This run uses the ASAP7 PDK with modified .lib files. The gates' delay, capacitance and power values were changed, so the results differ from those of the original ASAP7. The other PDK files (.lef, .gds, wire RC) are unchanged.

`src/rtl/maxsonar_pkg.sv`:
```
// Shared types and default timing for the PmodMAXSONAR ranging controller.
// Defaults are derived from a 100 MHz system clock.
package maxsonar_pkg;

  localparam int CLK_FREQ_HZ = 100_000_000;
  localparam int CLK_PER_US  = CLK_FREQ_HZ / 1_000_000;

  localparam int DEF_CLKS_PER_INCH  = 147 * CLK_PER_US;     // 147 us per inch
  localparam int DEF_TRIG_CYCLES    = 25 * CLK_PER_US;      // 25 us trigger
  localparam int DEF_TIMEOUT_CYCLES = 50_000 * CLK_PER_US;  // 50 ms
  localparam int DEF_HOLDOFF_CYCLES = 50_000 * CLK_PER_US;  // 50 ms
  localparam int DEF_RANGE_W        = 9;

  typedef enum logic [2:0] {
    IDLE,
    TRIG,
    WAIT_HI,
    MEASURE,
    DONE,
    HOLD
  } state_t;

  // Bits needed to count 0..terminal-1; never narrower than one bit.
  function automatic int cnt_width(input int terminal);
    return (terminal > 1) ? $clog2(terminal) : 1;
  endfunction

  function automatic int max3(input int a, input int b, input int c);
    int m;
    m = (a > b) ? a : b;
    return (m > c) ? m : c;
  endfunction

endpackage

```
`src/rtl/maxsonar_sync_edge.sv`:
```
// Brings the asynchronous sensor PWM into the clk domain and flags its edges.
// Both edges see the same three-register latency, so pulse width is preserved.
module maxsonar_sync_edge (
  input  logic clk,
  input  logic rst,
  input  logic din,
  output logic rise,
  output logic fall
);

  logic meta;
  logic sync;
  logic dly;

  // NOTE: registers use non-blocking assignments so every stage samples the
  // value from before the clock edge, giving a true shift chain.
  always_ff @(posedge clk or posedge rst) begin
    if (rst) begin
      meta <= 1'b0;
      sync <= 1'b0;
      dly  <= 1'b0;
    end else begin
      meta <= din;
      sync <= meta;
      dly  <= sync;
    end
  end

  assign rise = sync & ~dly;
  assign fall = ~sync & dly;

endmodule

```
`src/rtl/pmod_maxsonar_ctrl.sv`:
```
// PmodMAXSONAR ranging controller: triggers the sensor on rx, times the PWM echo
// pulse and hands the range in inches to the consumer over valid/ready.
module pmod_maxsonar_ctrl
  import maxsonar_pkg::*;
#(
  parameter int CLKS_PER_INCH  = DEF_CLKS_PER_INCH,
  parameter int TRIG_CYCLES    = DEF_TRIG_CYCLES,
  parameter int TIMEOUT_CYCLES = DEF_TIMEOUT_CYCLES,
  parameter int HOLDOFF_CYCLES = DEF_HOLDOFF_CYCLES,
  parameter int RANGE_W        = DEF_RANGE_W
) (
  input  logic               clk,
  input  logic               rst,
  input  logic               start,
  input  logic               continuous,
  input  logic               pwm,
  output logic               rx,
  output logic               busy,
  output logic [RANGE_W-1:0] range_inches,
  output logic               range_err,
  output logic               range_valid,
  input  logic               range_ready
);

  localparam int CNT_W = cnt_width(max3(TRIG_CYCLES, TIMEOUT_CYCLES, HOLDOFF_CYCLES));
  localparam int PRE_W = cnt_width(CLKS_PER_INCH);

  localparam logic [CNT_W-1:0]   TRIG_LAST    = CNT_W'(TRIG_CYCLES - 1);
  localparam logic [CNT_W-1:0]   TIMEOUT_LAST = CNT_W'(TIMEOUT_CYCLES - 1);
  localparam logic [CNT_W-1:0]   HOLD_LAST    = CNT_W'(HOLDOFF_CYCLES - 1);
  localparam logic [PRE_W-1:0]   PRE_LAST     = PRE_W'(CLKS_PER_INCH - 1);
  localparam logic [RANGE_W-1:0] INCH_MAX     = '1;

  state_t state;
  state_t state_next;

  logic               pwm_rise;
  logic               pwm_fall;
  logic [CNT_W-1:0]   cnt;
  logic [PRE_W-1:0]   presc;
  logic [RANGE_W-1:0] inch;
  logic [RANGE_W-1:0] inch_step;
  logic               pre_wrap;
  logic               load_range;
  logic               load_err;
  logic [RANGE_W-1:0] range_q;
  logic               err_q;

  maxsonar_sync_edge u_sync_edge (
    .clk  (clk),
    .rst  (rst),
    .din  (pwm),
    .rise (pwm_rise),
    .fall (pwm_fall)
  );

  always_ff @(posedge clk or posedge rst) begin
    if (rst) state <= IDLE;
    else     state <= state_next;
  end

  // NOTE: every output of this block gets a default before the case, so no
  // path leaves a signal unassigned and no latch is inferred.
  always_comb begin
    state_next = state;
    load_range = 1'b0;
    load_err   = 1'b0;
    unique case (state)
      IDLE: begin
        if (start || continuous) state_next = TRIG;
      end
      TRIG: begin
        if (cnt == TRIG_LAST) state_next = WAIT_HI;
      end
      WAIT_HI: begin
        if (pwm_rise) begin
          state_next = MEASURE;
        end else if (cnt == TIMEOUT_LAST) begin
          state_next = DONE;
          load_err   = 1'b1;
        end
      end
      MEASURE: begin
        // A falling edge on the last allowed cycle still counts as a valid echo.
        if (pwm_fall) begin
          state_next = DONE;
          load_range = 1'b1;
        end else if (cnt == TIMEOUT_LAST) begin
          state_next = DONE;
          load_err   = 1'b1;
        end
      end
      DONE: begin
        if (range_ready) state_next = continuous ? HOLD : IDLE;
      end
      HOLD: begin
        if (!continuous)            state_next = IDLE;
        else if (cnt == HOLD_LAST)  state_next = TRIG;
      end
      default: state_next = IDLE;
    endcase
  end

  always_comb begin
    rx          = (state == TRIG);
    busy        = (state != IDLE);
    range_valid = (state == DONE);
  end

  // One cycle counter serves TRIG, WAIT_HI, MEASURE and HOLD; it restarts on
  // every state change so each state times itself from zero.
  always_ff @(posedge clk or posedge rst) begin
    if (rst) begin
      cnt <= '0;
    end else if ((state_next != state) || (state == IDLE) || (state == DONE)) begin
      cnt <= '0;
    end else begin
      cnt <= cnt + CNT_W'(1);
    end
  end

  assign pre_wrap  = (presc == PRE_LAST);
  assign inch_step = (pre_wrap && (inch != INCH_MAX)) ? inch + RANGE_W'(1) : inch;

  always_ff @(posedge clk or posedge rst) begin
    if (rst) begin
      presc <= '0;
      inch  <= '0;
    end else if (state == MEASURE) begin
      presc <= pre_wrap ? '0 : presc + PRE_W'(1);
      inch  <= inch_step;
    end else begin
      presc <= '0;
      inch  <= '0;
    end
  end

  // The result includes the inch completed on the falling-edge cycle itself.
  always_ff @(posedge clk or posedge rst) begin
    if (rst) begin
      range_q <= '0;
      err_q   <= 1'b0;
    end else if (load_range) begin
      range_q <= inch_step;
      err_q   <= 1'b0;
    end else if (load_err) begin
      range_q <= '0;
      err_q   <= 1'b1;
    end
  end

  assign range_inches = range_q;
  assign range_err    = err_q;

  result_held: assert property (@(posedge clk) disable iff (rst)
    (range_valid && !range_ready) |=> (range_valid && $stable(range_inches) && $stable(range_err)));

  trigger_only_when_busy: assert property (@(posedge clk) disable iff (rst)
    rx |-> busy);

endmodule

```
`config.mk`:
```
export PLATFORM = asap7
export DESIGN_NAME = pmod_maxsonar_ctrl
export DESIGN_NICKNAME = d
export VERILOG_FILES = /design/src/rtl/maxsonar_pkg.sv /design/src/rtl/maxsonar_sync_edge.sv /design/src/rtl/pmod_maxsonar_ctrl.sv
export SDC_FILE = /design/constraint.sdc
export NUM_CORES = 1
export LEC_CHECK = 0
export BUFFER_PORTS_ARGS = -buffer_cell BUFx2_ASAP7_75t_R
export CORE_ASPECT_RATIO = 0.7
export CORE_UTILIZATION = 30
export CORNER = WC
export CTS_BUF_LIST = BUFx4_ASAP7_75t_R BUFx8_ASAP7_75t_R BUFx16f_ASAP7_75t_R
export CTS_CLUSTER_DIAMETER = 15
export DETAILED_ROUTE_END_ITERATION = 10
export GPL_TIMING_DRIVEN = 0
export SYNTH_ARGS = -nofsm -noshare
export SYNTH_HDL_FRONTEND = slang
export SYNTH_HIERARCHICAL = 1
export SYNTH_MINIMUM_KEEP_SIZE = 0
export SYNTH_SLANG_ARGS = --single-unit
export WC_NLDM_LIB_FILES = /design/modified/asap7sc7p5t_AO_RVT_SS_nldm_211120.lib /design/modified/asap7sc7p5t_INVBUF_RVT_SS_nldm_220122.lib /design/modified/asap7sc7p5t_OA_RVT_SS_nldm_211120.lib /design/modified/asap7sc7p5t_SIMPLE_RVT_SS_nldm_211120.lib /design/modified/asap7sc7p5t_SEQ_RVT_SS_nldm_220123.lib
```
`constraint.sdc`:
```
# times in ps, capacitances in fF
create_clock -name clk -period 410 [get_ports clk]
set_input_delay 41 -clock clk [delete_from_list [all_inputs] [get_ports clk]]
set_output_delay 41 -clock clk [all_outputs]
set_load 5 [all_outputs]
```
`asap7_excerpts/config.mk`:
```
# Some lines of asap7/config.mk
# The design's config.mk overrides what is set with ?=.
export DONT_USE_CELLS          = *x1p*_ASAP7* *xp*_ASAP7*
export DONT_USE_CELLS          += SDF* ICG*
export MIN_ROUTING_LAYER       ?= M2
export MIN_CLK_ROUTING_LAYER   ?= M4
export MAX_ROUTING_LAYER       ?= M7
```
`asap7_excerpts/tech.lef`:
```
# Some lines of asap7/lef/asap7_tech_1x_201209.lef
LAYER M1
  TYPE ROUTING ;
  DIRECTION VERTICAL ;
  PITCH 0.036 ;
  WIDTH 0.018 ;
END M1
LAYER M2
  TYPE ROUTING ;
  DIRECTION HORIZONTAL ;
  WIDTH 0.018 ;
  PITCH 0.045 0.036 ;
END M2
LAYER M3
  TYPE ROUTING ;
  DIRECTION VERTICAL ;
  PITCH 0.036 ;
  WIDTH 0.018 ;
END M3
LAYER M4
  TYPE ROUTING ;
  DIRECTION HORIZONTAL ;
  PITCH 0.048 ;
  WIDTH 0.024 ;
END M4
LAYER M5
  TYPE ROUTING ;
  DIRECTION VERTICAL ;
  PITCH 0.048 ;
  WIDTH 0.024 ;
END M5
LAYER M6
  TYPE ROUTING ;
  DIRECTION HORIZONTAL ;
  PITCH 0.064 ;
  WIDTH 0.032 ;
END M6
LAYER M7
  TYPE ROUTING ;
  DIRECTION VERTICAL ;
  PITCH 0.064 ;
  WIDTH 0.032 ;
  TYPE ROUTING ;
  DIRECTION VERTICAL ;
END M7
# Some lines of asap7/lef/asap7sc7p5t_28_R_1x_220121a.lef
SITE asap7sc7p5t
  CLASS CORE ;
  SIZE 0.054 BY 0.270 ;
END asap7sc7p5t
```
`asap7_excerpts/setRC.tcl`:
```
# Some lines of asap7/setRC.tcl
# Resistance in kohm and capacitance in fF, per um of wire. Final timing uses extracted values instead.
set_layer_rc -layer M2 -resistance 4.62311E-02 -capacitance 1.84542E-01
set_layer_rc -layer M3 -resistance 3.63251E-02 -capacitance 1.53955E-01
set_layer_rc -layer M4 -resistance 2.03083E-02 -capacitance 1.89434E-01
set_layer_rc -layer M5 -resistance 1.93005E-02 -capacitance 1.71593E-01
set_layer_rc -layer M6 -resistance 1.18619E-02 -capacitance 1.76146E-01
set_layer_rc -layer M7 -resistance 1.25311E-02 -capacitance 1.47030E-01
set_wire_rc -signal -resistance 3.23151E-02 -capacitance 1.73323E-01
set_wire_rc -clock -resistance 5.13971E-02 -capacitance 1.44549E-01
```
`asap7_excerpts/modified/cells.lib`:
```
/* modified .lib: these are not the original PDK's values */
/* An excerpt, not the whole library; the values are the modified ones that the flow read. It holds,
   for a selection of cell families, the type with the most instances after synthesis of run 1. It
   also covers part of the worst setup path after synthesis of run 1. Some of that path's arcs have
   their delay table, with only the index points near the path's slews and loads. Where several
   tables fit an arc's edges, the slowest sets its delay; tables that set no delay on this path are
   left out. The other tables are samples, cut to their first index points. All files have the units
   and conditions of the first. Everything else is left out. */
/* /design/modified/asap7sc7p5t_AO_RVT_SS_nldm_211120.lib (modified) */
library (asap7sc7p5t_AO_RVT_SS_nldm_211120) {
  delay_model : table_lookup;
  capacitive_load_unit (1,ff);
  leakage_power_unit : "1pW";
  time_unit : "1ps";
  voltage_unit : "1V";
  nom_voltage : 0.63;
  lu_table_template (delay_template_7x7_x1) {
    variable_1 : input_net_transition;
    variable_2 : total_output_net_capacitance;
  }
  cell (AO32x1_ASAP7_75t_R) {
    area : 0.11664;
    leakage_power () {
      value : 3141.21;
    }
    pin (Y) {
      direction : output;
      function : "(A1 * A2 * A3) + (B1 * B2)";
      timing () {
        related_pin : "A1";
        timing_sense : positive_unate;
        timing_type : combinational;
        cell_rise (delay_template_7x7_x1) {
          index_1 ("5, 10");
          index_2 ("0.72, 1.44");
          values ( \
            "27.2364, 32.1865", \
            "28.3822, 33.3451" \
          );
        }
      }
    }
    pin (A1) {
      direction : input;
      capacitance : 0.42495;
    }
    pin (A2) {
      direction : input;
      capacitance : 0.348397;
    }
    pin (A3) {
      direction : input;
      capacitance : 0.39235;
    }
    pin (B1) {
      direction : input;
      capacitance : 0.378007;
    }
    pin (B2) {
      direction : input;
      capacitance : 0.339516;
    }
  }
}
/* /design/modified/asap7sc7p5t_INVBUF_RVT_SS_nldm_220122.lib (modified) */
library (asap7sc7p5t_INVBUF_RVT_SS_nldm_211120) {
  lu_table_template (delay_template_7x7_x1) {
    variable_1 : input_net_transition;
    variable_2 : total_output_net_capacitance;
  }
  power_lut_template (power_template_7x7_x1) {
    variable_1 : input_transition_time;
    variable_2 : total_output_net_capacitance;
  }
  cell (BUFx2_ASAP7_75t_R) {
    area : 0.0729;
    leakage_power () {
      value : 2357.38;
    }
    pin (Y) {
      direction : output;
      function : "A";
      internal_power () {
        related_pin : "A";
        rise_power (power_template_7x7_x1) {
          index_1 ("5, 10");
          index_2 ("1.44, 2.88, 5.76");
          values ( \
            "0.115025, 0.120264, 0.124364", \
            "0.113434, 0.118498, 0.122642" \
          );
        }
      }
    }
    pin (A) {
      direction : input;
      capacitance : 0.379875;
    }
  }
  cell (BUFx6f_ASAP7_75t_R) {
    area : 0.1458;
    pin (Y) {
      direction : output;
      function : "A";
      timing () {
        related_pin : "A";
        timing_sense : positive_unate;
        timing_type : combinational;
        cell_fall (delay_template_7x7_x1) {
          index_1 ("20, 40");
          index_2 ("2.88, 5.76, 11.52");
          values ( \
            "26.2155, 29.2952, 34.4327", \
            "32.4768, 35.5775, 40.6881" \
          );
        }
      }
    }
    pin (A) {
      direction : input;
      capacitance : 0.83943;
    }
  }
  cell (INVx1_ASAP7_75t_R) {
    area : 0.04374;
    leakage_power () {
      value : 975.878;
    }
    pin (Y) {
      direction : output;
      function : "!A";
      timing () {
        related_pin : "A";
        timing_sense : negative_unate;
        timing_type : combinational;
        cell_rise (delay_template_7x7_x1) {
          index_1 ("5, 10");
          index_2 ("0.72, 1.44");
          values ( \
            "5.56418, 8.18905", \
            "6.55508, 9.19806" \
          );
        }
      }
    }
    pin (A) {
      direction : input;
      capacitance : 0.596129;
    }
  }
}
/* /design/modified/asap7sc7p5t_OA_RVT_SS_nldm_211120.lib (modified) */
library (asap7sc7p5t_OA_RVT_SS_nldm_211120) {
  lu_table_template (delay_template_7x7_x1) {
    variable_1 : input_net_transition;
    variable_2 : total_output_net_capacitance;
  }
  cell (OAI21x1_ASAP7_75t_R) {
    area : 0.11664;
    leakage_power () {
      value : 1966.49;
    }
    pin (Y) {
      direction : output;
      function : "(!A1 * !A2) + (!B)";
      timing () {
        related_pin : "A1";
        timing_sense : negative_unate;
        timing_type : combinational;
        cell_rise (delay_template_7x7_x1) {
          index_1 ("5, 10");
          index_2 ("0.72, 1.44");
          values ( \
            "12.8453, 16.8201", \
            "14.0445, 18.0004" \
          );
        }
      }
    }
    pin (A1) {
      direction : input;
      capacitance : 1.19276;
    }
    pin (A2) {
      direction : input;
      capacitance : 1.01427;
    }
    pin (B) {
      direction : input;
      capacitance : 1.35437;
    }
  }
}
/* /design/modified/asap7sc7p5t_SIMPLE_RVT_SS_nldm_211120.lib (modified) */
library (asap7sc7p5t_SIMPLE_RVT_SS_nldm_211120) {
  lu_table_template (delay_template_7x7_x1) {
    variable_1 : input_net_transition;
    variable_2 : total_output_net_capacitance;
  }
  power_lut_template (power_template_7x7_x1) {
    variable_1 : input_transition_time;
    variable_2 : total_output_net_capacitance;
  }
  cell (AND3x1_ASAP7_75t_R) {
    area : 0.08748;
    leakage_power () {
      value : 2955.29;
    }
    pin (Y) {
      direction : output;
      function : "(A * B * C)";
      timing () {
        related_pin : "C";
        timing_sense : positive_unate;
        timing_type : combinational;
        cell_rise (delay_template_7x7_x1) {
          index_1 ("5, 10");
          index_2 ("0.72, 1.44");
          values ( \
            "18.7919, 22.0362", \
            "19.4591, 22.7026" \
          );
        }
      }
    }
    pin (A) {
      direction : input;
      capacitance : 0.433448;
    }
    pin (B) {
      direction : input;
      capacitance : 0.403795;
    }
    pin (C) {
      direction : input;
      capacitance : 0.403171;
    }
  }
  cell (NAND2x1_ASAP7_75t_R) {
    area : 0.08748;
    leakage_power () {
      value : 1733.83;
    }
    pin (Y) {
      direction : output;
      function : "(!A) + (!B)";
      timing () {
        related_pin : "A";
        timing_sense : negative_unate;
        timing_type : combinational;
        cell_rise (delay_template_7x7_x1) {
          index_1 ("5, 10, 20");
          index_2 ("0.72, 1.44, 2.88");
          values ( \
            "9.35964, 12.3275, 18.138", \
            "10.3877, 13.381, 19.2157", \
            "12.5998, 15.5749, 21.4098" \
          );
        }
      }
    }
    pin (A) {
      direction : input;
      capacitance : 0.712172;
    }
    pin (B) {
      direction : input;
      capacitance : 0.711822;
    }
  }
  cell (NOR2x1_ASAP7_75t_R) {
    area : 0.08748;
    leakage_power () {
      value : 2488.66;
    }
    pin (Y) {
      direction : output;
      function : "(!A * !B)";
      timing () {
        related_pin : "A";
        timing_sense : negative_unate;
        timing_type : combinational;
        cell_rise (delay_template_7x7_x1) {
          index_1 ("5, 10, 20");
          index_2 ("0.72, 1.44, 2.88");
          values ( \
            "8.78516, 11.7147, 17.5099", \
            "9.81338, 12.7647, 18.5837", \
            "11.5934, 14.5667, 20.4211" \
          );
        }
      }
    }
    pin (A) {
      direction : input;
      capacitance : 1.09064;
    }
    pin (B) {
      direction : input;
      capacitance : 1.10856;
    }
  }
  cell (OR3x1_ASAP7_75t_R) {
    area : 0.08748;
    leakage_power () {
      value : 2487.6;
    }
    pin (Y) {
      direction : output;
      function : "(A) + (B) + (C)";
    }
    pin (A) {
      direction : input;
      capacitance : 0.631556;
    }
    pin (B) {
      direction : input;
      capacitance : 0.587538;
    }
    pin (C) {
      direction : input;
      capacitance : 0.588138;
    }
  }
  cell (OR5x2_ASAP7_75t_R) {
    area : 0.13122;
    pin (Y) {
      direction : output;
      function : "(A) + (B) + (C) + (D) + (E)";
      timing () {
        related_pin : "C";
        timing_sense : positive_unate;
        timing_type : combinational;
        cell_fall (delay_template_7x7_x1) {
          index_1 ("10, 20, 40");
          index_2 ("1.44, 2.88, 5.76");
          values ( \
            "64.8479, 71.1311, 80.8223", \
            "66.3466, 72.6076, 82.3253", \
            "68.95, 75.2344, 84.9349" \
          );
        }
      }
    }
    pin (A) {
      direction : input;
      capacitance : 0.554735;
    }
    pin (B) {
      direction : input;
      capacitance : 0.496884;
    }
    pin (C) {
      direction : input;
      capacitance : 0.494984;
    }
    pin (D) {
      direction : input;
      capacitance : 0.49768;
    }
    pin (E) {
      direction : input;
      capacitance : 0.541099;
    }
  }
  cell (TIEHIx1_ASAP7_75t_R) {
    area : 0.04374;
    leakage_power () {
      value : 1.74921;
    }
    pin (H) {
      direction : output;
      function : "1";
    }
  }
  cell (XOR2x2_ASAP7_75t_R) {
    area : 0.16038;
    leakage_power () {
      value : 5003.13;
    }
    pin (Y) {
      direction : output;
      function : "(A * !B) + (!A * B)";
      timing () {
        related_pin : "B";
        timing_sense : negative_unate;
        timing_type : combinational;
        when : "A";
        cell_rise (delay_template_7x7_x1) {
          index_1 ("20, 40");
          index_2 ("1.44, 2.88");
          values ( \
            "34.6396, 38.5286", \
            "38.9566, 42.8349" \
          );
        }
      }
      internal_power () {
        related_pin : "B";
        when : "!A";
        rise_power (power_template_7x7_x1) {
          index_1 ("5, 10");
          index_2 ("1.44, 2.88");
          values ( \
            "0.147145, 0.151645", \
            "0.146241, 0.150561" \
          );
        }
      }
    }
    pin (A) {
      direction : input;
      capacitance : 0.965871;
    }
    pin (B) {
      direction : input;
      capacitance : 1.02732;
    }
  }
}
/* /design/modified/asap7sc7p5t_SEQ_RVT_SS_nldm_220123.lib (modified) */
library (asap7sc7p5t_SEQ_RVT_SS_nldm_220123) {
  lu_table_template (delay_template_7x7) {
    variable_1 : input_net_transition;
    variable_2 : total_output_net_capacitance;
  }
  power_lut_template (passive_power_template_7x1) {
    variable_1 : input_transition_time;
  }
  cell (DFFASRHQNx1_ASAP7_75t_R) {
    area : 0.37908;
    leakage_power () {
      value : 5245.75;
    }
    pin (QN) {
      direction : output;
      function : "IQN";
      timing () {
        related_pin : "CLK";
        timing_sense : non_unate;
        timing_type : rising_edge;
        cell_fall (delay_template_7x7) {
          index_1 ("5, 10");
          index_2 ("0.72, 1.44");
          values ( \
            "55.4383, 61.8919", \
            "56.7024, 63.1706" \
          );
        }
      }
    }
    pin (CLK) {
      direction : input;
      capacitance : 0.325487;
      internal_power () {
        when : "(!D * !RESETN * !SETN * !QN)";
        rise_power (passive_power_template_7x1) {
          index_1 ("5, 10");
          values ( \
            "0.26958, 0.267584" \
          );
        }
      }
    }
    pin (D) {
      direction : input;
      capacitance : 0.395858;
    }
    pin (RESETN) {
      direction : input;
      capacitance : 0.528019;
    }
    pin (SETN) {
      direction : input;
      capacitance : 0.769807;
    }
    ff (IQN,IQNN) {
      clear : "!SETN";
      clocked_on : "CLK";
      next_state : "!D";
      preset : "!RESETN";
    }
  }
}
```
The following results are with the modified .lib, not the original.
* Use of the excerpt's cells after synthesis of run 1
** Cells by type
- BUFx2 :: number 63, area 4.593 um^2
- DFFASRHQNx1 :: number 62, area 23.503 um^2
- INVx1 :: number 28, area 1.225 um^2
- AND3x1 :: number 24, area 2.100 um^2
- OR3x1 :: number 23, area 2.012 um^2
- NAND2x1 :: number 22, area 1.925 um^2
- XOR2x2 :: number 14, area 2.245 um^2
- OAI21x1 :: number 12, area 1.400 um^2
- AO32x1 :: number 8, area 0.933 um^2
- OR5x2 :: number 3, area 0.394 um^2
- NOR2x1 :: number 3, area 0.262 um^2
- BUFx6f :: number 2, area 0.292 um^2
- TIEHIx1 :: number 2, area 0.087 um^2
- other types (23) :: number 91, area 9.725 um^2
- all cells :: number 357, area 50.695 um^2

* Slew, load and delay along the worst setup path after synthesis of run 1
OpenSTA, ideal clock, no wires.
** Start of the path
- Path kind :: register to register
- Launch clock arrival :: 0.0 ps
** Arc by arc
- DFFASRHQNx1 :: pins CLK->QN, edges rise->fall, input transition 0.0 ps, load capacitance 0.84 fF, cell delay 55.2 ps, arrival at the output 55.2 ps
- BUFx6f :: pins A->Y, edges fall->fall, input transition 25.3 ps, load capacitance 3.70 fF, cell delay 28.7 ps, arrival at the output 84.0 ps
- OR5x2 :: pins B->Y, edges fall->fall, input transition 12.6 ps, load capacitance 2.79 fF, cell delay 68.1 ps, arrival at the output 152.1 ps
- OR5x2 :: pins C->Y, edges fall->fall, input transition 31.4 ps, load capacitance 3.51 fF, cell delay 76.2 ps, arrival at the output 228.3 ps
- OR5x2 :: pins D->Y, edges fall->fall, input transition 34.4 ps, load capacitance 4.14 fF, cell delay 80.6 ps, arrival at the output 308.9 ps
- OR5x1 :: pins E->Y, edges fall->fall, input transition 37.0 ps, load capacitance 1.41 fF, cell delay 64.0 ps, arrival at the output 372.9 ps
- XOR2x2 :: pins B->Y, edges fall->rise, input transition 26.1 ps, load capacitance 0.40 fF, cell delay 33.2 ps, arrival at the output 406.1 ps
- AND3x1 :: pins C->Y, edges rise->rise, input transition 8.5 ps, load capacitance 0.84 fF, cell delay 19.8 ps, arrival at the output 425.9 ps
- BUFx6f :: pins A->Y, edges rise->rise, input transition 12.1 ps, load capacitance 0.40 fF, cell delay 18.1 ps, arrival at the output 444.0 ps
** At the end point
- Arrival :: 444.0 ps
- Required time :: 387.8 ps
- Setup slack :: -56.1 ps

The following results are with the modified .lib, not the original.
==> results.json, run 1 <==
{
  "seqPwrFrac_pct": 38.0,
  "hpwl_um": 655,
  "ys.flop_type": "DFFASRHQNx1",
  "die_width_um": 17.5,
  "drt-total-wl_um": 943,
  "yosys_warnings": 33,
  "p_per_area_mw_per_mm2": 5350,
  "synthCells": 357,
  "final.period_utilization_pct": 107,
  "start_kind": "flip-flop",
  "final_cells": 528,
  "fp.coreArea_um2": 163,
  "outcome": "finished, violations left",
  "cp_max_fo": 5,
  "clock_power_share_pct": 33.6,
  "synth_top_area_share_pct": 46.4,
  "rsz0062_at_grt": "yes",
  "clkSlewWorstSetupHoldPaths_ps": 28,
  "synth-xor-area-share_pct": 5.06,
  "fillCellCount": 801,
  "vias_per_cell": 6.51,
  "fmaxAchievable_mhz": 2280,
  "grt_max_degree": 31,
  "die_area_um2": 226,
  "grt_pass1_wl_mm": 1.56,
  "ys_ff_latch": 62,
  "nets": 451,
  "drc": 0,
  "synth-compound-area-share_pct": 8.43,
  "yosys.area.top_type": "DFFASRHQNx1",
  "switchingPower_mw": 0.0929,
  "antenna_cells": 0,
  "yosysSeqAreaShare_pct": 46.4,
  "yosys-top-cells-count": "BUFx2, DFFASRHQNx1, INVx1",
  "first_pass_iters": 4,
  "syn_to_final_growth_pct": 20.1,
  "grt_pass1_vias": 3095,
  "start_util_pct": 31.1,
  "max_slew_margin_pct": 67.1,
  "vias": 3437,
  "clockBufferDepth": 2,
  "max_cap_violations": 0,
  "htree_levels": 3,
  "end_kind": "flip-flop",
  "synth_area_leaders": "DFFASRHQNx1, BUFx2, XOR2x2",
  "layout_setup_ws_ps": -29.2,
  "clock_latency_ps": 77,
  "finalHoldViolCount": 0,
  "cp.required_ps": 466,
  "arrival_ps": 495,
  "synthDistinctLibCells": 36,
  "violations": "setup timing",
  "wl_per_cell_um": 1.79,
  "reg2reg_from": "cnt[3]$_DFF_PP0_",
  "ios": 19,
  "grt_overflow": 0,
  "clock-sinks": 62,
  "die_h_um": 12.9,
  "power_frac_comb_pct": 28.4,
  "gp_congestion": 0.537,
  "synth_fa_ha_area_share_pct": 0,
  "p_int_mw": 0.232,
  "synth-simple-area-share_pct": 27.4,
  "placementRows": 39,
  "cts_root_buffer": "BUFx4",
  "cts-buffers-inserted": 9,
  "grt_usage_pct": 5.38,
  "netlist_area_um2": 50.7,
  "rr_worst_depth": 6,
  "p_sw_share_pct": 28.5,
  "avgSynthCellArea_um2": 0.142,
  "fin_skew_ps": 6.13,
  "seqCellArea_um2": 23.5,
  "tritoncts": "built",
  "setup_violations": 7,
  "slew_viol_final": 0,
  "cp-startpoint": "cnt[3]$_DFF_PP0_",
  "ir_drop_uv": 1450,
  "port_buffers": 17,
  "hold_class": "input pin to asynchronous set/reset pin",
  "worst_pin_slew_ps": 105,
  "fin_crit_ps": 439,
  "synth_most_common_cell": "BUFx2",
  "synth_comb_area_leader": "simple AND/OR/NAND/NOR gates",
  "async_flop_share_pct": 100,
  "drt_iter0_markers": 149,
  "multi_input_area_um2": 20.7,
  "drive_gt1_share_pct": 36.4,
  "ant_nets": 0,
  "leakage_nw": 1080,
  "crit_type": "flip-flop to flip-flop",
  "place_inst": 513,
  "fin_total_pwr_mw": 0.326
}
## layout make-up
class	count	share of cell area, %
Timing Repair Buffer	41	7.59
Buffer	43	5.80
Clock inverter	2	0.216
Tap cell	78	3.74
Inverter	29	2.18
Sequential cell	62	38.6
Clock buffer	14	3.42
Tie cell	62	4.45
Multi-Input combinational cell	197	34.0
## registers in the layout (all words and copies together) (netlist names)
signal            flops
cnt                  23
presc                14
inch                  9
range_inches          9
state                 3
range_err             1
u_sync_edge/dly       1
u_sync_edge/meta      1
u_sync_edge/sync      1
## path summary, 6_finish.rpt
kind	endpoint	slack, ps
setup reg to reg	cnt[22]$_DFF_PP0_	-29
setup / recovery	cnt[22]$_DFF_PP0_	-29
max in group asynchronous	presc[6]$_DFF_PP0_	318
hold reg to reg	u_sync_edge/sync$_DFF_PP0_	43
hold / removal	cnt[8]$_DFF_PP0_	11
min in group clk	u_sync_edge/meta$_DFF_PP0_	13
## per-layer routing
layer	vias to the layer above	wire, um	global-route usage [%]	part of all wire (%)
M7	-	0	0	0
M6	0	0	0	0
M4	17	71	2.01	7.5
M5	0	16	1.37	1.7
M1	1294	-	-	-
M3	161	416	9.17	44
M2	1965	438	14.1	46
## stage by stage
stage | setup TNS [ps] | utilization (%) | area (um^2) | hold WS (ps) | setup WS [ps]
after floorplan | -251 | - | 53.8 | 27.4 | -56.1
after global placement | -787 | 35.1 | 57.4 | 44.0 | -72.0
after detailed placement | -828 | 35.4 | 57.7 | 45.0 | -72.2
after CTS | -192 | 37.3 | 60.9 | 10.0 | -31.3
after global routing | -182 | 37.3 | 60.9 | 6.05 | -36.9
final | -105 | 37.3 | 60.9 | 11.3 | -29.2
## timing repair
action / CTS / global route
pin swaps: 23 / 9
cloned: 2 / 0
setup buffers: 14 / 4
endpoints found under the setup margin: 30 / 31
endpoints found under the hold margin: 33 / 0
resized for setup: 19 / 0
hold buffers: 4 / 0
## cell families (layout without fill, tap and decap cells)
logic type / after synthesis / count (layout)
AND/OR/NAND/NOR: 146 / 146
flip-flops: 62 / 62
other: 2 / 62
AO/OA/AOI/OAI: 35 / 35
buffers and inverters: 96 / 129
XOR/XNOR: 16 / 16
## worst max-delay path: stages, from the launching register on
cell	delay [ps]
DFFASRHQNx1	78
OR5x2	80
OR5x2	70
OR5x2	74
OR5x1	64
XOR2x2	33
AND3x1	18
## layout by cell type (no fill, tap or decap), types with 4 or more instances in the layout
| master | instances |
|---|---|
| AND2x2 | 15 |
| NAND2x1 | 22 |
| OR5x1 | 8 |
| DFFASRHQNx1 | 62 |
| AO32x1 | 8 |
| OR3x1 | 23 |
| BUFx6f | 23 |
| BUFx2 | 53 |
| BUFx4 | 11 |
| BUFx16f | 4 |
| OR2x2 | 14 |
| TIEHIx1 | 62 |
| OR4x1 | 9 |
| AND3x1 | 24 |
| OAI21x1 | 12 |
| XOR2x2 | 14 |
| INVx1 | 27 |
| BUFx3 | 7 |
| AND4x1 | 16 |
## power groups by stage
stage               combinational [mW]  sequential (mW)  clock [mW]
floorplan                       0.0762            0.125           0
global placement                0.0859            0.126           0
detailed placement              0.0879            0.126           0
CTS                             0.0976            0.123       0.111
global route                    0.0971            0.124       0.116
finish                          0.0925            0.124       0.110
Note: power is estimated with default switching activity, not from simulation.
==> run 2, diff against run 1 <==
--- a/config.mk
+++ b/config.mk
@@ -6,6 +6,8 @@
 export NUM_CORES = 1
 export LEC_CHECK = 0
 export BUFFER_PORTS_ARGS = -buffer_cell BUFx2_ASAP7_75t_R
+export CELL_PAD_IN_SITES_DETAIL_PLACEMENT = 1
+export CELL_PAD_IN_SITES_GLOBAL_PLACEMENT = 1
 export CORE_ASPECT_RATIO = 0.7
 export CORE_UTILIZATION = 30
 export CORNER = WC
@@ -13,6 +15,7 @@
 export CTS_CLUSTER_DIAMETER = 15
 export DETAILED_ROUTE_END_ITERATION = 10
 export GPL_TIMING_DRIVEN = 0
+export PLACE_DENSITY_LB_ADDON = 0.1
 export SYNTH_ARGS = -nofsm -noshare
 export SYNTH_HDL_FRONTEND = slang
 export SYNTH_HIERARCHICAL = 1
The following results are with the modified .lib, not the original.
==> run 2 against run 1 <==
The run still ends with setup timing unresolved. Clock-buffer cell count down 2. First-iteration DRC count is 65% lower. Non-clock buffer count grew 1. Critical endpoint unchanged.
==> results.json, run 2 (synthesized netlist as in run 1, its figures left out) <==
{
  "die_area_um2": 226,
  "drt_iter0_markers": 52,
  "cp_max_fo": 5,
  "antenna_cells": 0,
  "p_per_area_mw_per_mm2": 5130,
  "rsz0062_at_grt": "yes",
  "placementRows": 39,
  "leakage_nw": 1060,
  "start_kind": "flip-flop",
  "cts-buffers-inserted": 9,
  "place_inst": 513,
  "die_h_um": 12.9,
  "p_int_mw": 0.216,
  "syn_to_final_growth_pct": 19.2,
  "final.period_utilization_pct": 108,
  "die_width_um": 17.5,
  "nets": 452,
  "hold_class": "input pin to flip-flop",
  "seqCellArea_um2": 23.5,
  "port_buffers": 17,
  "grt_use_m3_pct": 9.71,
  "grt_usage_pct": 5.93,
  "power_frac_comb_pct": 32.5,
  "setup_violations": 18,
  "top_register": "cnt",
  "clkSlewWorstSetupHoldPaths_ps": 27,
  "p_sw_share_pct": 29.9,
  "top_regs": "cnt x23, presc x14",
  "fillCellCount": 955,
  "hpwl_um": 726,
  "violations": "setup timing",
  "crit_type": "flip-flop to flip-flop",
  "grt_max_degree": 37,
  "fin_hold_ws_ps": 14.9,
  "ir_drop_uv": 1370,
  "fmaxAchievable_mhz": 2260,
  "outcome": "finished, violations left",
  "finalHoldViolCount": 0,
  "wl_per_cell_um": 1.95,
  "fin_skew_ps": 4.66,
  "max_cap_violations": 0,
  "arrival_ps": 498,
  "final_cells": 529,
  "fin_crit_ps": 443,
  "switchingPower_mw": 0.0927,
  "drt-total-wl_mm": 1.03,
  "cts_root_buffer": "BUFx4",
  "layout_setup_ws_ps": -32.8,
  "first_pass_iters": 3,
  "vias": 3354,
  "fp.coreArea_um2": 163,
  "m2_usage_pct": 15.9,
  "tritoncts": "built",
  "largest_register_ffs": 23,
  "clock_power_share_pct": 27.2,
  "grt_pass1_vias": 3162,
  "clock_latency_ps": 77,
  "htree_levels": 3,
  "end_kind": "flip-flop",
  "vias_per_cell": 6.34,
  "ant_nets": 0,
  "start_util_pct": 31.1,
  "grt_pass1_wl_mm": 1.68,
  "ios": 19,
  "slew_viol_final": 0,
  "gp_congestion": 0.525,
  "cp.required_ps": 465,
  "multi_input_area_um2": 20.7,
  "max_slew_margin_pct": 61.0,
  "grt-busiest-layer": "M2",
  "clock-sinks": 62,
  "final_cell_mix": "BUFx2, DFFASRHQNx1, TIEHIx1, INVx1, AND3x1",
  "drive_gt1_share_pct": 36.6,
  "seqPwrFrac_pct": 40.2,
  "drc": 0,
  "grt_overflow": 0,
  "gr-usage-m4_pct": 2.24,
  "worst_pin_slew_ps": 125,
  "clockBufferDepth": 2
}
[run 2: changes by cell type in the layout (fill, tap and decap cells not counted), sizes merged]
| cell | before | now |
|---|---|---|
| INV | 31 | 33 |
| BUF | 98 | 97 |
[run 2: what timing repair did]
action                     4_1_cts  5_1_grt
hold buffers                     4        0
setup endpoints to repair       30       31
setup buffers                   15        2
gates cloned                     1        0
pin swaps                       22       14
hold endpoints to repair         9        0
resized for setup                7        4
[run 2: final cells by class]
type / instances / share of cell area (%)
Sequential cell: 62 / 38.9
Multi-Input combinational cell: 197 / 34.3
Timing Repair Buffer: 40 / 7.60
Buffer: 45 / 6.11
Tie cell: 62 / 4.49
Tap cell: 78 / 3.77
Clock buffer: 12 / 2.27
Inverter: 29 / 2.20
Clock inverter: 4 / 0.386
[run 2: layer usage]
| layer | up-vias | wire (um) |
|---|---|---|
| M1 | 1296 | - |
| M7 | - | 0 |
| M6 | 0 | 0 |
| M5 | 0 | 18 |
| M2 | 1953 | 537 |
| M4 | 17 | 49 |
| M3 | 88 | 427 |
[run 2: final timing paths]
| check | from | to | slack [ps] | cells after the start |
|---|---|---|---|---|
| max | cnt[2]$_DFF_PP0_ | cnt[22]$_DFF_PP0_ | -33 | 6 |
| min | pwm | u_sync_edge/meta$_DFF_PP0_ | 15 | 3 |
| max reg2reg | cnt[2]$_DFF_PP0_ | cnt[22]$_DFF_PP0_ | -33 | 6 |
| min reg2reg | u_sync_edge/meta$_DFF_PP0_ | u_sync_edge/sync$_DFF_PP0_ | 43 | 1 |
| max in group asynchronous | rst | presc[6]$_DFF_PP0_ | 306 | 4 |
| min in group asynchronous | rst | cnt[8]$_DFF_PP0_ | 20 | 3 |
[run 2: worst max-delay path, stage by stage, from the launching register on]
cell	delay (ps)
DFFASRHQNx1	79
OR5x2	79
OR5x2	70
OR5x2	75
OR5x1	64
XOR2x2	34
AND3x1	18
[run 2: power by group through the flow]
stage | clock [mW] | sequential (mW) | combinational [mW]
after floorplan | 0 | 0.125 | 0.0762
after global placement | 0 | 0.126 | 0.0876
after detailed placement | 0 | 0.126 | 0.0885
after CTS | 0.0882 | 0.124 | 0.0984
after global routing | 0.0933 | 0.125 | 0.106
final | 0.0843 | 0.125 | 0.101
[run 2: stage by stage]
stage               util (%)  TNS [ps]  setup slack (ps)  area (um^2)  total power [mW]
CTS                     36.9      -319             -34.7         60.2             0.310
detailed placement      35.4      -931             -76.3         57.7             0.215
finish                  37.0      -358             -32.8         60.4             0.310
global placement        35.1      -904             -74.9         57.4             0.214
global route            37.0      -516             -37.4         60.4             0.324
floorplan                  -      -251             -56.1         53.8             0.201
==> run 3, diff against run 2 <==
==> constraint.sdc (replaced) <==
# times in ps, capacitances in fF
create_clock -name clk -period 385 [get_ports clk]
set_input_delay 19.25 -clock clk [delete_from_list [all_inputs] [get_ports clk]]
set_output_delay 19.25 -clock clk [all_outputs]
set_load 5 [all_outputs]
The following results are with the modified .lib, not the original.
==> run 3 against run 2 <==
The flow still finishes with violations (setup timing). Setup slack got worse by 26 ps. Flip-flop and latch count unchanged. First-iteration DRC count increased by 48%. Sequential power increased by 6%. Non-clock buffer count decreased by 5. Clock-buffer cell count increased by 2. Critical path depth unchanged. Register-to-register slack got worse by 26 ps. Die area unchanged. Wire length increased by 3.5%.
==> results.json, run 3 (synthesized netlist as in run 1, its figures left out) <==
{
  "power_frac_comb_pct": 28.8,
  "cp_max_fo": 6,
  "drt-total-wl_mm": 1.07,
  "crit_type": "flip-flop to flip-flop",
  "rsz0062_at_grt": "yes",
  "ios": 19,
  "nets": 447,
  "hold_class": "input pin to flip-flop",
  "fin_hold_ws_ps": 14.2,
  "wl_m2_um": 545,
  "die_h_um": 12.9,
  "grt_max_degree": 32,
  "placed_area_um2": 58.0,
  "clockBufferDepth": 2,
  "seqPwrFrac_pct": 39.6,
  "max_slew_margin_pct": 67.4,
  "fmaxAchievable_mhz": 2250,
  "grt_pass1_vias": 3280,
  "die_area_um2": 226,
  "cp.required_ps": 441,
  "fin_util_pct": 37.3,
  "finalHoldViolCount": 0,
  "tritoncts": "built",
  "grt_pass1_wl_mm": 1.73,
  "clock-sinks": 62,
  "final_cell_mix": "DFFASRHQNx1, TIEHIx1, BUFx2, INVx1, AND3x1",
  "wl_m3_um": 449,
  "leakage_nw": 1080,
  "end_kind": "flip-flop",
  "rrSetupSlack_ps": -59,
  "hold_start": "range_ready",
  "start_kind": "flip-flop",
  "die_width_um": 17.5,
  "clock_latency_ps": 77,
  "fin_crit_ps": 444,
  "port_buffers": 17,
  "placementRows": 39,
  "wl_m4_um": 55,
  "violations": "setup timing",
  "critPathCapture": "cnt[22]$_DFF_PP0_",
  "final_area_um2": 60.9,
  "p_sw_share_pct": 29.2,
  "reg2reg_from": "cnt[4]$_DFF_PP0_",
  "wl_per_cell_um": 2.04,
  "syn_to_final_growth_pct": 20.1,
  "vias_per_cell": 6.51,
  "min_path_cells": 6,
  "fin_total_pwr_mw": 0.334,
  "cts-buffers-inserted": 9,
  "outcome": "finished, violations left",
  "ir_drop_uv": 1780,
  "start_util_pct": 31.1,
  "vias": 3409,
  "layout_setup_ws_ps": -58.7,
  "slew_viol_final": 0,
  "switchingPower_mw": 0.0976,
  "antenna_cells": 0,
  "drt_iter0_markers": 77,
  "p_int_mw": 0.236,
  "worst_pin_slew_ps": 104,
  "htree_levels": 3,
  "arrival_ps": 500,
  "final.period_utilization_pct": 115,
  "p_per_area_mw_per_mm2": 5490,
  "cts_root_buffer": "BUFx4",
  "setup_violations": 30,
  "cp-startpoint": "cnt[4]$_DFF_PP0_",
  "reg2reg_to": "cnt[22]$_DFF_PP0_",
  "grt_usage_pct": 6.16,
  "fin_skew_ps": 4.04,
  "drc": 0,
  "pre_cts_ws_ps": -101,
  "top_regs": "cnt x23, presc x14",
  "max_cap_violations": 0,
  "hpwl_um": 726,
  "ant_nets": 0,
  "clock_power_share_pct": 31.6,
  "rr_worst_depth": 6,
  "clkSlewWorstSetupHoldPaths_ps": 25,
  "drive_gt1_share_pct": 36.3,
  "largest_register_ffs": 23,
  "top_register": "cnt",
  "first_pass_iters": 3,
  "fp.coreArea_um2": 163,
  "gp_congestion": 0.518,
  "grt_overflow": 0
}
-- run 3: area by class of cell --
| type | instances | area, um^2 |
|---|---|---|
| Fill cell | 946 | 102 |
| Sequential cell | 62 | 23.5 |
| Multi-Input combinational cell | 197 | 20.8 |
| Timing Repair Buffer | 47 | 5.51 |
| Buffer | 33 | 2.81 |
| Tie cell | 62 | 2.71 |
| Tap cell | 78 | 2.27 |
| Clock buffer | 14 | 1.87 |
| Inverter | 29 | 1.33 |
| Clock inverter | 2 | 0.117 |
-- run 3: critical path: stages, from the launching register on --
cell	delay (ps)
DFFASRHQNx1	72
OR5x2	80
OR5x2	70
OR5x2	81
OR5x1	66
XOR2x2	33
AND3x1	18
-- run 3: power groups by stage --
stage / clock, mW / sequential, mW / combinational, mW
finish: 0.106 / 0.132 / 0.0962
global route: 0.114 / 0.133 / 0.102
CTS: 0.110 / 0.131 / 0.105
detailed placement: 0 / 0.134 / 0.0965
global placement: 0 / 0.134 / 0.0960
floorplan: 0 / 0.133 / 0.0835
-- run 3: repair_timing --
action / CTS / global route
gates resized for setup: 15 / 1
endpoints found under the setup margin: 34 / 36
setup buffers: 18 / 2
endpoints found under the hold margin: 35 / 0
hold buffers: 7 / 0
pin swaps: 22 / 14
gates cloned: 3 / 0
-- run 3: per-stage QoR --
stage / TNS, ps / cells
after floorplan: -841 / 417
after global placement: -1603 / 512
after detailed placement: -1599 / 513
after CTS: -954 / 528
after global routing: -996 / 524
final: -629 / 524
-- run 3: how the worst min path moves through the flow --
stage                                            end
after floorplan            u_sync_edge/dly$_DFF_PP0_
after global placement    u_sync_edge/meta$_DFF_PP0_
after detailed placement  u_sync_edge/meta$_DFF_PP0_
after CTS                         state[2]$_DFF_PP0_
after global routing              state[2]$_DFF_PP0_
final                             state[2]$_DFF_PP0_
-- run 3: per-layer routing --
metal  part of all wire [%]  vias up  global-route usage, %
M5                      1.6        0                   1.56
M6                        0        0                      0
M7                        0        -                      0
M1                        -     1286                      -
M4                      5.1       20                   2.24
M2                       51     2002                   16.7
M3                       42      101                   10.1
